--- src/rtl/alu_seq_ctrl.sv ---
// Operation sequencer: fetches opcode and operand pair from RAM,
// drives the external ALU and writes each result to a destination table.
module alu_seq_ctrl #(
  parameter int DW = 16,
  parameter int AW = 8,
  parameter int OPW = 5,
  parameter int OP_BASE = 100,
  parameter int SRC_BASE = 0,
  parameter int DST_BASE = 199,
  parameter logic [OPW-1:0] HALT_OP = 5'h1f,
  parameter int MAX_OPS = 64
) (
  input  logic          clk,
  input  logic          rst_n,
  input  logic          start,
  input  logic          abort,
  input  logic [DW-1:0] douta,
  input  logic [DW-1:0] doutb,
  input  logic [DW-1:0] alu_res,
  output logic [AW-1:0] addr1,
  output logic [AW-1:0] addr2,
  output logic [DW-1:0] data_out1,
  output logic          wea,
  output logic [OPW-1:0] op,
  output logic [DW-1:0] opnd_a,
  output logic [DW-1:0] opnd_b,
  output logic          busy,
  output logic          done,
  output logic [AW-1:0] op_count
);

  typedef enum logic [2:0] {
    IDLE,
    OP_REQ,
    OP_LAT,
    SRC_REQ,
    SRC_LAT,
    EXEC,
    WRITE,
    DONE
  } state_t;

  localparam logic [AW-1:0] OP_B  = AW'(OP_BASE);
  localparam logic [AW-1:0] SRC_B = AW'(SRC_BASE);
  localparam logic [AW-1:0] DST_B = AW'(DST_BASE);
  localparam logic [AW:0]   MAX_N = (AW+1)'(MAX_OPS);

  state_t state, state_d;

  logic [AW-1:0] op_ptr;
  logic [AW-1:0] src_ptr;
  logic [AW-1:0] dst_ptr;
  logic          is_halt;
  logic          last;

  assign is_halt = (douta[OPW-1:0] == HALT_OP);
  assign last = (({1'b0, op_count} + (AW+1)'(1)) == MAX_N);

  always_ff @(posedge clk or negedge rst_n) begin
    if (!rst_n) state <= IDLE;
    else        state <= state_d;
  end

  always_comb begin
    state_d = state;
    if (abort) begin
      state_d = IDLE;
    end else begin
      unique case (state)
        IDLE, DONE: if (start) state_d = OP_REQ;
        OP_REQ:  state_d = OP_LAT;
        OP_LAT:  state_d = is_halt ? DONE : SRC_REQ;
        SRC_REQ: state_d = SRC_LAT;
        SRC_LAT: state_d = EXEC;
        EXEC:    state_d = WRITE;
        WRITE:   state_d = last ? DONE : OP_REQ;
        default: state_d = IDLE;
      endcase
    end
  end

  // Status flags follow the next state so they stay registered.
  always_ff @(posedge clk or negedge rst_n) begin
    if (!rst_n) begin
      op_ptr    <= OP_B;
      src_ptr   <= SRC_B;
      dst_ptr   <= DST_B;
      op_count  <= '0;
      addr1     <= '0;
      addr2     <= '0;
      data_out1 <= '0;
      wea       <= 1'b0;
      op        <= '0;
      opnd_a    <= '0;
      opnd_b    <= '0;
      busy      <= 1'b0;
      done      <= 1'b0;
    end else begin
      wea  <= 1'b0;
      busy <= !(state_d inside {IDLE, DONE});
      done <= (state_d == DONE);
      if (!abort) begin
        unique case (state)
          IDLE, DONE: begin
            if (start) begin
              op_ptr   <= OP_B;
              src_ptr  <= SRC_B;
              dst_ptr  <= DST_B;
              op_count <= '0;
              addr1    <= OP_B;
            end
          end
          OP_LAT: begin
            op <= douta[OPW-1:0];
            if (!is_halt) begin
              addr1 <= src_ptr;
              addr2 <= src_ptr + AW'(1);
            end
          end
          SRC_LAT: begin
            opnd_a <= douta;
            opnd_b <= doutb;
          end
          EXEC: begin
            data_out1 <= alu_res;
            addr1     <= dst_ptr;
            wea       <= 1'b1;
          end
          WRITE: begin
            op_ptr   <= op_ptr + AW'(1);
            src_ptr  <= src_ptr + AW'(2);
            dst_ptr  <= dst_ptr + AW'(1);
            op_count <= op_count + AW'(1);
            if (!last) addr1 <= op_ptr + AW'(1);
          end
          default: ;
        endcase
      end
    end
  end

endmodule

--- config.mk ---
export PLATFORM = asap7
export DESIGN_NAME = alu_seq_ctrl
export DESIGN_NICKNAME = d
export VERILOG_FILES = /design/src/rtl/alu_seq_ctrl.sv
export SDC_FILE = /design/constraint.sdc
export NUM_CORES = 1
export LEC_CHECK = 0
export BUFFER_PORTS_ARGS = -buffer_cell BUFx4_ASAP7_75t_R
export CORE_MARGIN = 2
export CORE_UTILIZATION = 55
export CORNER = TC
export DETAILED_ROUTE_END_ITERATION = 7
export MAX_ROUTING_LAYER = M5
export PLACE_DENSITY = 0.89
export REMOVE_ABC_BUFFERS = 1
export SLEW_MARGIN = 20
export SYNTH_ARGS = -nofsm -noshare
export SYNTH_HDL_FRONTEND = slang
export SYNTH_SLANG_ARGS = --single-unit
--- constraint.sdc ---
# times in ps, capacitances in fF
create_clock -name clk -period 306 [get_ports clk]
set_clock_uncertainty 20 [all_clocks]
set_input_delay 15.3 -clock clk [delete_from_list [all_inputs] [get_ports clk]]
set_output_delay 15.3 -clock clk [all_outputs]
set_load 1 [all_outputs]
### Yosys cells after proc, flatten, opt, wreduce, memory -nomap -nowiden

Index checks and enable logic that the tools add are counted.

* bits in read-only memories: 0
* word-level logic and storage cells: 65
* input bits: 52
* RAM bits: 0
* memories: 0
* flip-flop bits (word level): 107
* bits in latches: 0

* $add $sub $neg: 6
* $lt $le $gt $ge: 0
* $mul: 0
* eq/ne operators: 13
* multiplexer cells: 17
* shift-type cells: 0
* divide/modulo/power cells: 0
* reduce and logical (&&, ||, !) cells: 13
* bitwise logic cells: 2

Operators by type and width (number)
* 8-bit one-hot mux with 2 select lines: 4
* 8-bit two-way mux: 5
* 8-bit by 1-bit adder with 8-bit output (second input constant): 4
* 8-bit one-hot mux with 4 select lines: 1
* 3-bit one-hot mux with 7 select lines: 1
* 3-bit equality test (second input constant): 5
* 3-bit two-way mux: 4
* 8-bit by 1-bit adder with 9-bit output (second input constant): 1
* 9-bit by 7-bit equality test with 1-bit output (second input constant): 1
* 8-bit by 2-bit adder with 8-bit output (second input constant): 1
* 3-bit by 2-bit equality test with 1-bit output (second input constant): 2
* 3-bit zero test: 2
* 2-bit != test (second input constant): 3
* 2-bit AND reduction: 3
* 3-bit AND reduction: 2
* 5-bit equality test (second input constant): 1
* 5-bit AND reduction: 1
* 2-bit nonzero test: 2
* 4-bit nonzero test: 1
* 3-bit by 1-bit equality test with 1-bit output (second input constant): 1
* 1-bit two-way mux: 2
* 1-bit NOT: 2
* 2-bit OR reduction: 1
* 1-bit zero test: 1

### Logic depth before layout (Yosys ltp)

Gate-level depths: netlist of the first run.

* depth after elaboration: 8
* mapped depth: 8
* gate-level depth less buffers: 5

### Least setup slack after synthesis of the first run

Ideal clock, no wire load.

* path kind: reg-to-reg
* start point: register op_count[3]
* end point: register addr1[0]
* stages on the path, launching flop included: 7
* library setup time: 8.5 ps
* required time: 277.5 ps
* setup slack: 12.7 ps
* arrival time: 264.7 ps
* cell sequence: DFFASRHQNx1 OR5x2 NOR2x2 AO221x1 BUFx6f NOR2x2 OA21x2

* word-level cells in the longest chain between the ends: 4

RTL lines
* from (decl): RTL line 29 `output logic [AW-1:0] op_count`
* from (signal assigned): RTL line 133 `op_count <= op_count + AW'(1);`
* 8-bit by 1-bit adder with 9-bit output: RTL line 57 `assign last = (({1'b0, op_count} + (AW+1)'(1)) == MAX_N);`
* 9-bit by 7-bit equality test with 1-bit output: RTL line 57
* 2-bit != test (no line)
* 5-bit AND reduction (no line)
* to (signal assigned): RTL line 116 `addr1 <= src_ptr;`
* to (signal assigned): RTL line 126 `addr1 <= dst_ptr;`
* to (signal assigned): RTL line 134 `if (!last) addr1 <= op_ptr + AW'(1);`
* to (decl): RTL line 20 `output logic [AW-1:0] addr1,`

Every way passes these cells.
A chain may end at the register's enable or synchronous reset.

### Final worst setup path of the first run

* start point: register state[2]
* end point: register addr1[7]

* word-level cells in the longest chain between the ends: 4

RTL lines
* from (decl): RTL line 48 `state_t state, state_d;`
* from (signal assigned): RTL line 61 `else state <= state_d;`
* 3-bit equality test or 3-bit zero test (tied branches): RTL line 103 `unique case (state)`
* 2-bit OR reduction: RTL line 103
* 4-bit nonzero test (no line) or 2-bit != test (tied branches)
* 5-bit AND reduction (no line)

Parallel ways exist; a longest one is shown, timed or not.

==> results.toml, run 1 <==
[detailed_routing]
drt_iter0_drc = 299
first_pass_iters = 5
antenna_left = 0
avgRoutedWirePerCell_um = 3.03
drt_drc_violations_left = 0
drt_wl_total_um = 3200
routed_via_density = 7.66
vias = 8085

[clock_tree]
htreeDepth = 3
cts_tree = "done"
cts.sinks = 106
worstSkewPairLatency_ps = 71
cts-root-buf = "BUFx4"
clockBufferDepth = 2
cts_made_buffers = 9
clk_pin_slew_ps = 33

[synth]
yosys_warnings = 1
synthTopCellsByArea = "DFFASRHQNx1 52%, AO21x1 8.3%, NOR2x1 6.8%, INVx1 5.5%, OA21x2 4.5%"
synth_area_per_cell_um2 = 0.144
synthArstFlopShare_pct = 100
syn_area_um2 = 76.9
ys_ff_latch = 106
synth_cell_types = 35
yosysSeqAreaShare_pct = 52.3
postSynthCellCount = 534
synth_top_area_share_pct = 52.3
yosysTopAreaCell = "DFFASRHQNx1"
synth_top_flop_cell = "DFFASRHQNx1"

[run_status]
outcome = "complete, but fails checks"
violations = "negative setup slack"

[sta]
final_max_slew_viol_count = 0
setup_slack_ps = -5.94
fin_crit_sh_pct = 102
relSlewSlack_pct = 21.5
setup_viol = 7
rsz0062_at_grt = "true"
fmax_mhz = 3210
fin_crit_ps = 312
worstMarginPinSlew_ps = 251
finalHoldViolations = 0

[pwr]
p_comb_share_pct = 50.7
power_density_mw_per_mm2 = 16800
seqPwrFrac_pct = 38.2
ir_worst_vdd_mv = 7.47
swShare_pct = 36.2
p_leak_nw = 90.8
switching_power_mw = 0.693
pwr-share-clk_pct = 11.0
internal_power_mw = 1.22

[final_layout]
nets = 1020
syn_to_final_growth_pct = 48.1
finish.utilization_pct = 83.3
fill_cells = 352
layout-drive-gt1-share_pct = 44.5
antennaDiodeCount = 0

[critical_path]
critPathTopFamily = "compound AO/OA/AOI/OAI gates"
crit_start = "state[2]$_DFF_PN0_"
required_ps = 337
r2r_slack_ps = -6
critical_path_class = "flip-flop to flip-flop"
worstPathCellList = "BUFx3 -> BUFx3 -> AND2x4 -> AND3x1 -> AO221x2 -> BUFx6f -> OA21x2 -> AOI21x1"
cp_slowest_cell = "DFFASRHQNx1"
critPathLaunchType = "flip-flop"
path_depth = 8
crit_buf_inv = 3
critical-path-max-stage-delay_ps = 71
path_common_cell = "BUFx3"
r2r_end = "addr1[7]$_DFFE_PN0P_"
worst_ep_arrival_time_ps = 343
r2r_start = "state[2]$_DFF_PN0_"
r2r_cells = 8
crit_fanout = 6
endpoint = "addr1[7]$_DFFE_PN0P_"
end_kind = "flip-flop"

[floorplanning]
io_pins = 132
row_count = 43
core_area_um2 = 137
dieArea_um2 = 250
dieHeight_um = 15.8
start_util_pct = 56.3
die_w_um = 15.8

[placement]
dp_slack_ps = 0.711
port_buffers = 131
gp_congestion = 0.695
place.detailed.hpwl_um = 1460

[global_routing]
grt_pass1_vias = 6615
track_usage_pct = 16.9
grt_pass1_wl_um = 3990
grt_max_degree = 46
grt-ovfl-total = 0

[worst_hold_path]
hold_path_depth = 5
min_path_type = "primary input to flip-flop"

[flow_run]
cap_violations = 0
[per-layer routing]
metal	track usage (%)	wire length, µm
M4	4.67	682
M2	27.5	777
M6	-	0
M3	27.0	1550
M7	-	0
M5	3.74	189
[state kept, by name, indices dropped and copies added (netlist names), 3 cells and up]
signal,count
data_out1,16
opnd_a,16
opnd_b,16
addr1,8
addr2,8
dst_ptr,8
op_count,8
op_ptr,8
src_ptr,7
op,5
state,3
[cells in the final DEF, fill, tap and decap left out, types with 3 or more instances in the layout]
cell type / instances
AND2x2: 9
AND3x1: 14
AND4x1: 4
AO21x1: 73
AO32x1: 3
AOI21x1: 18
AOI22x1: 3
BUFx2: 162
BUFx3: 40
BUFx4: 141
BUFx6f: 12
DFFASRHQNx1: 106
INVx1: 94
NAND2x1: 15
NOR2x1: 59
NOR2x2: 3
OA21x2: 34
OA222x2: 3
OA22x2: 3
OAI21x1: 11
OR2x2: 5
OR3x1: 14
OR4x1: 6
TIEHIx1: 106
XNOR2x2: 5
[synth_stat cells, types with 3 or more instances]
library cell / instances
OR4x1: 6
XNOR2x2: 5
AO221x1: 3
OA222x2: 3
DFFASRHQNx1: 106
AND4x1: 4
AOI22x1: 3
AO21x1: 73
BUFx2: 17
OR2x2: 5
OA22x2: 3
OAI21x1: 11
NAND2x1: 15
OA21x2: 34
AND2x2: 10
NOR2x1: 60
AO32x1: 3
OR3x1: 14
INVx1: 96
AND3x1: 15
AOI21x1: 18
BUFx3: 10
[worst min path at each step]
stage,startpoint,endpoint,slack [ps]
6_report,doutb[1],opnd_b[1]$_DFFE_PN0P_,1
5_1_grt,doutb[1],opnd_b[1]$_DFFE_PN0P_,0.6
4_1_cts,alu_res[12],data_out1[12]$_DFFE_PN0P_,0.5
3_5_place_dp,rst_n,opnd_b[7]$_DFFE_PN0P_,22
3_3_place_gp,rst_n,opnd_b[7]$_DFFE_PN0P_,19
2_1_floorplan,rst_n,dst_ptr[0]$_DFFE_PN1P_,-31
[cell type report]
cell class	instances	area, µm²	area share, %
flip-flops and latches	106	40.2	35.3
tie cells	106	4.64	4.07
clock buffers	11	1.20	1.05
repair buffers	347	30.8	27.0
multi-input cells	302	30.2	26.5
clock inverters	2	0.175	0.154
well taps	86	2.51	2.20
inverters	96	4.23	3.71
[worst reg2reg max path, stage by stage (launching register included)]
cell         delay (ps)
DFFASRHQNx1          71
BUFx3                27
BUFx3                22
AND2x4               22
AND3x1               18
AO221x2              47
BUFx6f               27
OA21x2               28
AOI21x1              15
[kinds of logic after synthesis]
group / Yosys count / synth area share (%)
simple gates: 137 / 16.2
flops: 106 / 52.3
buf+inv: 125 / 8.59
compound gates: 157 / 21.2
xor+xnor: 8 / 1.69
other cells: 1 / 0.0569
[stage by stage]
| step | instances | power (mW) | instance area [µm²] | hold WS, ps | setup TNS [ps] |
|---|---|---|---|---|---|
| 6_report | 1056 | 1.91 | 114 | 1.40 | -26.3 |
| 3_5_place_dp | 872 | 1.50 | 99.4 | 21.7 | 0 |
| 3_3_place_gp | 872 | 1.47 | 99.4 | 19.5 | 0 |
| 5_1_grt | 1056 | 1.94 | 114 | 0.648 | -56.7 |
| 4_1_cts | 1042 | 1.79 | 112 | 0.460 | 0 |
| 2_1_floorplan | 610 | 1.12 | 79.1 | -31.4 | -6464 |
[power groups by stage]
stage                     clock, mW  combinational [mW]  sequential, mW
final                         0.211               0.970           0.731
after global routing          0.218               0.992           0.733
after CTS                     0.200               0.882           0.709
after detailed placement          0               0.775           0.721
after global placement            0               0.759           0.715
after floorplan                   0               0.402           0.721
[repair_timing]
action,in CTS,in global routing
hold endpoints to repair,113,4
setup endpoints to repair,0,26
gates resized for setup,0,12
hold buffers,157,4
setup buffers,0,9
(Power assumes the default switching activity.)
==> run 2: changes to the inputs <==
Settings changed: SKIP_CTS_REPAIR_TIMING set to 1.
==> run 2 against run 1 <==
  * The run still ends with negative setup slack unresolved
  * Register-to-register slack improved by 2 ps
  * Clock power decreased by 2%
  * Utilization decreased by 1.0 points
  * Clock-buffer cell count unchanged
  * Combinational power decreased by 4.7%
  * Critical path depth decreased by 2
  * Wire length decreased by 12%
  * Largest power group unchanged
==> results.toml, run 2 (synthesis results as in run 1) <==
[placement]
gp_congestion = 0.695
port_buffers = 131
placedInstanceArea_um2 = 99.4
dp_slack_ps = 0.711
place.detailed.hpwl_um = 1460

[detailed_routing]
routed_via_density = 7.29
vias = 7619
wl_m2_um = 759
first_pass_iters = 4
drt_drc_violations_left = 0
dr_wl_m3_um = 1380
drt_wl_total_um = 2800
drt_iter0_drc = 274
antenna_left = 0
dr_wl_m4_um = 526
avgRoutedWirePerCell_um = 2.68

[floorplanning]
core_area_um2 = 137
die_w_um = 15.8
dieHeight_um = 15.8
row_count = 43
dieArea_um2 = 250
start_util_pct = 56.3
io_pins = 132

[clock_tree]
cts_made_buffers = 9
cts.sinks = 106
cts-root-buf = "BUFx4"
htreeDepth = 3
cts_tree = "done"
worstSkewPairLatency_ps = 68
clockBufferDepth = 2
clk_pin_slew_ps = 31

[critical_path]
worstPathCellList = "BUFx6f -> NOR2x1 -> AOI21x1 -> OR4x1 -> OR3x1 -> AOI22x1"
worst_ep_arrival_time_ps = 338
cp_slowest_cell = "DFFASRHQNx1"
required_ps = 334
critPathLaunchType = "flip-flop"
critical-path-max-stage-delay_ps = 83
crit_fanout = 7
critical_path_class = "flip-flop to flip-flop"
end_kind = "flip-flop"

[sta]
setup_tns_ps = -11.4
relSlewSlack_pct = 21.8
worstMarginPinSlew_ps = 250
fin_crit_sh_pct = 101
setup_slack_ps = -3.70
setup_viol = 5
fmax_mhz = 3230
finalHoldViolations = 0
final_max_slew_viol_count = 0
fin_crit_ps = 310

[global_routing]
grt_pass1_wl_um = 2820
grt_max_degree = 48
grt-ovfl-total = 0
grt_pass1_vias = 5419
track_usage_pct = 11.6

[final_layout]
nets = 1009
layout-drive-gt1-share_pct = 43.6
top_regs = "data_out1: 16 flops, opnd_a: 16 flops, opnd_b: 16 flops"
final_cell_mix = "161 x BUFx2, 140 x BUFx4, 106 x DFFASRHQNx1, 106 x TIEHIx1, 95 x INVx1"
fill_cells = 343
syn_to_final_growth_pct = 46.3
postLayoutCellArea_um2 = 112
antennaDiodeCount = 0
mostFrequentLayoutCell = "BUFx2"

[run_status]
outcome = "complete, but fails checks"
violations = "negative setup slack"

[worst_hold_path]
min_path_type = "primary input to async pin"

[pwr]
power_density_mw_per_mm2 = 16500
p_leak_nw = 87.8
ir_worst_vdd_mv = 6.89

[flow_run]
cap_violations = 0
==> run 2: per-layer routing <==
| metal | share of wire, % | vias up | GRT usage [%] |
|---|---|---|---|
| M1 | - | 2470 | - |
| M7 | 0 | - | - |
| M6 | 0 | 0 | - |
| M2 | 27 | 3905 | 19.6 |
| M5 | 4.8 | 0 | 3.25 |
| M3 | 49 | 1102 | 18.1 |
| M4 | 19 | 142 | 2.35 |
==> run 2: area by class of cell <==
type / instances / area [µm²] / area share (%)
Tap cell: 86 / 2.51 / 2.23
Clock inverter: 2 / 0.175 / 0.156
Multi-Input combinational cell: 302 / 30.1 / 26.7
Clock buffer: 11 / 1.20 / 1.06
Inverter: 96 / 4.21 / 3.75
Sequential cell: 106 / 40.2 / 35.7
Tie cell: 106 / 4.64 / 4.12
Timing Repair Buffer: 336 / 29.5 / 26.2
==> run 2: critical path: cells and delay by family (launching register included) <==
family | cells | cell delay (ps)
AO/OA/AOI/OAI | 2 | 42
buffers and inverters | 1 | 32
flip-flops | 1 | 83
AND/OR/NAND/NOR | 3 | 111
==> run 2: power breakdown <==
part,switching [mW],internal [mW]
sequential,0.130,0.596
clock,0.133,0.0738
combinational,0.390,0.534
==> run 2: worst paths after layout <==
kind | start | endpoint | slack [ps] | cells after the start
max in group asynchronous | rst_n | op_ptr[5]$_DFFE_PN1P_ | 111 | 5
worst max register to register | state[1]$_DFF_PN0_ | op_count[4]$_DFFE_PN0P_ | -4 | 6
worst max-delay path | state[1]$_DFF_PN0_ | op_count[4]$_DFFE_PN0P_ | -4 | 6
worst min register to register | addr2[7]$_DFFE_PN0P_ | addr2[7]$_DFFE_PN0P_ | 40 | 1
worst min-delay path | rst_n | data_out1[2]$_DFFE_PN0P_ | 2 | 5
min in group clk | doutb[9] | opnd_b[9]$_DFFE_PN0P_ | 2 | 5
==> run 2: metrics by stage <==
stage,utilization (%),instances,hold slack (ps),power [mW]
floorplan,-,610,-31.4,1.12
global placement,72.7,872,19.5,1.47
detailed placement,72.7,872,21.7,1.50
CTS,73.7,885,-54.8,1.69
global route,82.3,1045,0.529,1.90
finish,82.3,1045,2.03,1.86
==> run 3: changes to the inputs <==
Settings changed: SETUP_SLACK_MARGIN set to 5.0.
==> run 3 against run 2 <==
  * The flow still finishes with violations (negative setup slack)
  * Clock-buffer cell count stayed put
  * Global-route usage is the same
  * Utilization grew 0.39 points
  * Combinational power down 0.6%
  * Sequential share of layout area decreased by 0.17 points
  * Die area stayed put
  * Fmax decreased by 0.31%
  * Total power down 0.12%
  * Largest cell class unchanged
==> results.toml, run 3 (synthesis results as in run 1) <==
[detailed_routing]
first_pass_iters = 4
drt_wl_total_um = 2870
antenna_left = 0
avgRoutedWirePerCell_um = 2.73
routed_via_density = 7.37
drt_drc_violations_left = 0
drt_iter0_drc = 243
vias = 7743

[floorplanning]
row_count = 43
dieHeight_um = 15.8
dieArea_um2 = 250
start_util_pct = 56.3
die_w_um = 15.8
core_area_um2 = 137
io_pins = 132

[sta]
setup_viol = 8
final_max_slew_viol_count = 0
worstMarginPinSlew_ps = 243
fin_crit_ps = 311
relSlewSlack_pct = 24.1
rsz0062_at_grt = "true"
fmax_mhz = 3220
finalHoldViolations = 0
setup_slack_ps = -4.67
whs_ps = 1.32
fin_crit_sh_pct = 102

[clock_tree]
htreeDepth = 3
cts_tree = "done"
worstSkewPairLatency_ps = 69
cts-root-buf = "BUFx4"
clockBufferDepth = 2
clk_pin_slew_ps = 31
cts_made_buffers = 9
cts.sinks = 106

[critical_path]
worst_ep_arrival_time_ps = 341
critical_path_class = "flip-flop to flip-flop"
required_ps = 336
r2r_slack_ps = -5
crit_fanout = 7
end_kind = "flip-flop"
critPathLaunchType = "flip-flop"

[pwr]
switching_power_mw = 0.657
p_comb_share_pct = 49.5
internal_power_mw = 1.20
swShare_pct = 35.4
power_density_mw_per_mm2 = 16400
p_leak_nw = 88.6
pwr-share-clk_pct = 11.3
seqPwrFrac_pct = 39.2
ir_worst_vdd_mv = 6.68

[final_layout]
layout-drive-gt1-share_pct = 44.0
nets = 1015
top_regs = "data_out1: 16 flops, opnd_a: 16 flops, opnd_b: 16 flops"
antennaDiodeCount = 0
syn_to_final_growth_pct = 47.0
fin_cells = 1051
final_cell_mix = "166 x BUFx2, 140 x BUFx4, 106 x DFFASRHQNx1, 106 x TIEHIx1, 95 x INVx1"
mostFrequentLayoutCell = "BUFx2"

[run_status]
outcome = "complete, but fails checks"
violations = "negative setup slack"

[global_routing]
grt_pass1_vias = 5419
grt_max_degree = 48
grt_pass1_wl_um = 2820
grt-ovfl-total = 0
track_usage_pct = 11.6

[placement]
place.detailed.hpwl_um = 1460
dp.cells = 872
gp_congestion = 0.695
port_buffers = 131

[flow_run]
cap_violations = 0

[worst_hold_path]
min_path_type = "primary input to async pin"
## run 3: path summary, 6_finish.rpt
check / from / endpoint / cells after the start
setup / recovery: state[1]$_DFF_PN0_ / op_ptr[5]$_DFFE_PN1P_ / 7
hold / removal: rst_n / data_out1[4]$_DFFE_PN0P_ / 5
setup reg to reg: state[1]$_DFF_PN0_ / op_ptr[5]$_DFFE_PN1P_ / 7
hold reg to reg: addr2[6]$_DFFE_PN0P_ / addr2[6]$_DFFE_PN0P_ / 1
max in group asynchronous: rst_n / dst_ptr[7]$_DFFE_PN1P_ / 5
min in group clk: doutb[4] / opnd_b[4]$_DFFE_PN0P_ / 4
## run 3: area by class of cell
cell class | count | area (µm²)
clock buffer | 11 | 1.20
tie | 106 | 4.64
timing repair buffer | 342 | 30.0
clock inverter | 2 | 0.175
tap | 86 | 2.51
sequential | 106 | 40.2
inverter | 96 | 4.21
multi-input combinational | 302 | 30.1
fill | 356 | 23.6
## run 3: metrics by stage
stage	util (%)	instance area, µm²	setup TNS (ps)	total power, mW	setup WS, ps
4_1_cts	73.7	101	0	1.69	1.51
6_report	82.7	113	-22.5	1.86	-4.67
3_5_place_dp	72.7	99.4	0	1.50	0.711
3_3_place_gp	72.7	99.4	0	1.47	10.2
2_1_floorplan	-	79.1	-6464	1.12	-170
5_1_grt	82.7	113	-41.6	1.90	-7.71
## run 3: worst max-delay path, cell delays in order (launching register included)
cell and delay [ps]:
DFFASRHQNx1 83, BUFx6f 33, NOR2x1 17, AOI21x1 25
OR2x2 44, BUFx6f 27, AOI21x1 14, OA21x2 26
## run 3: metal layers
| layer | up-vias | global-route usage, % | wire [µm] | part of all wire, % |
|---|---|---|---|---|
| M5 | 0 | 3.25 | 132 | 4.6 |
| M4 | 140 | 2.35 | 559 | 19 |
| M2 | 3976 | 19.6 | 758 | 26 |
| M1 | 2481 | - | - | - |
| M3 | 1146 | 18.1 | 1420 | 50 |
| M6 | 0 | - | 0 | 0 |
| M7 | - | - | 0 | 0 |
## run 3: power groups by stage
stage	combinational (mW)	clock, mW	sequential, mW
3_5_place_dp	0.775	0	0.721
5_1_grt	0.947	0.217	0.731
4_1_cts	0.779	0.200	0.709
6_report	0.918	0.209	0.728
2_1_floorplan	0.402	0	0.721
3_3_place_gp	0.759	0	0.715
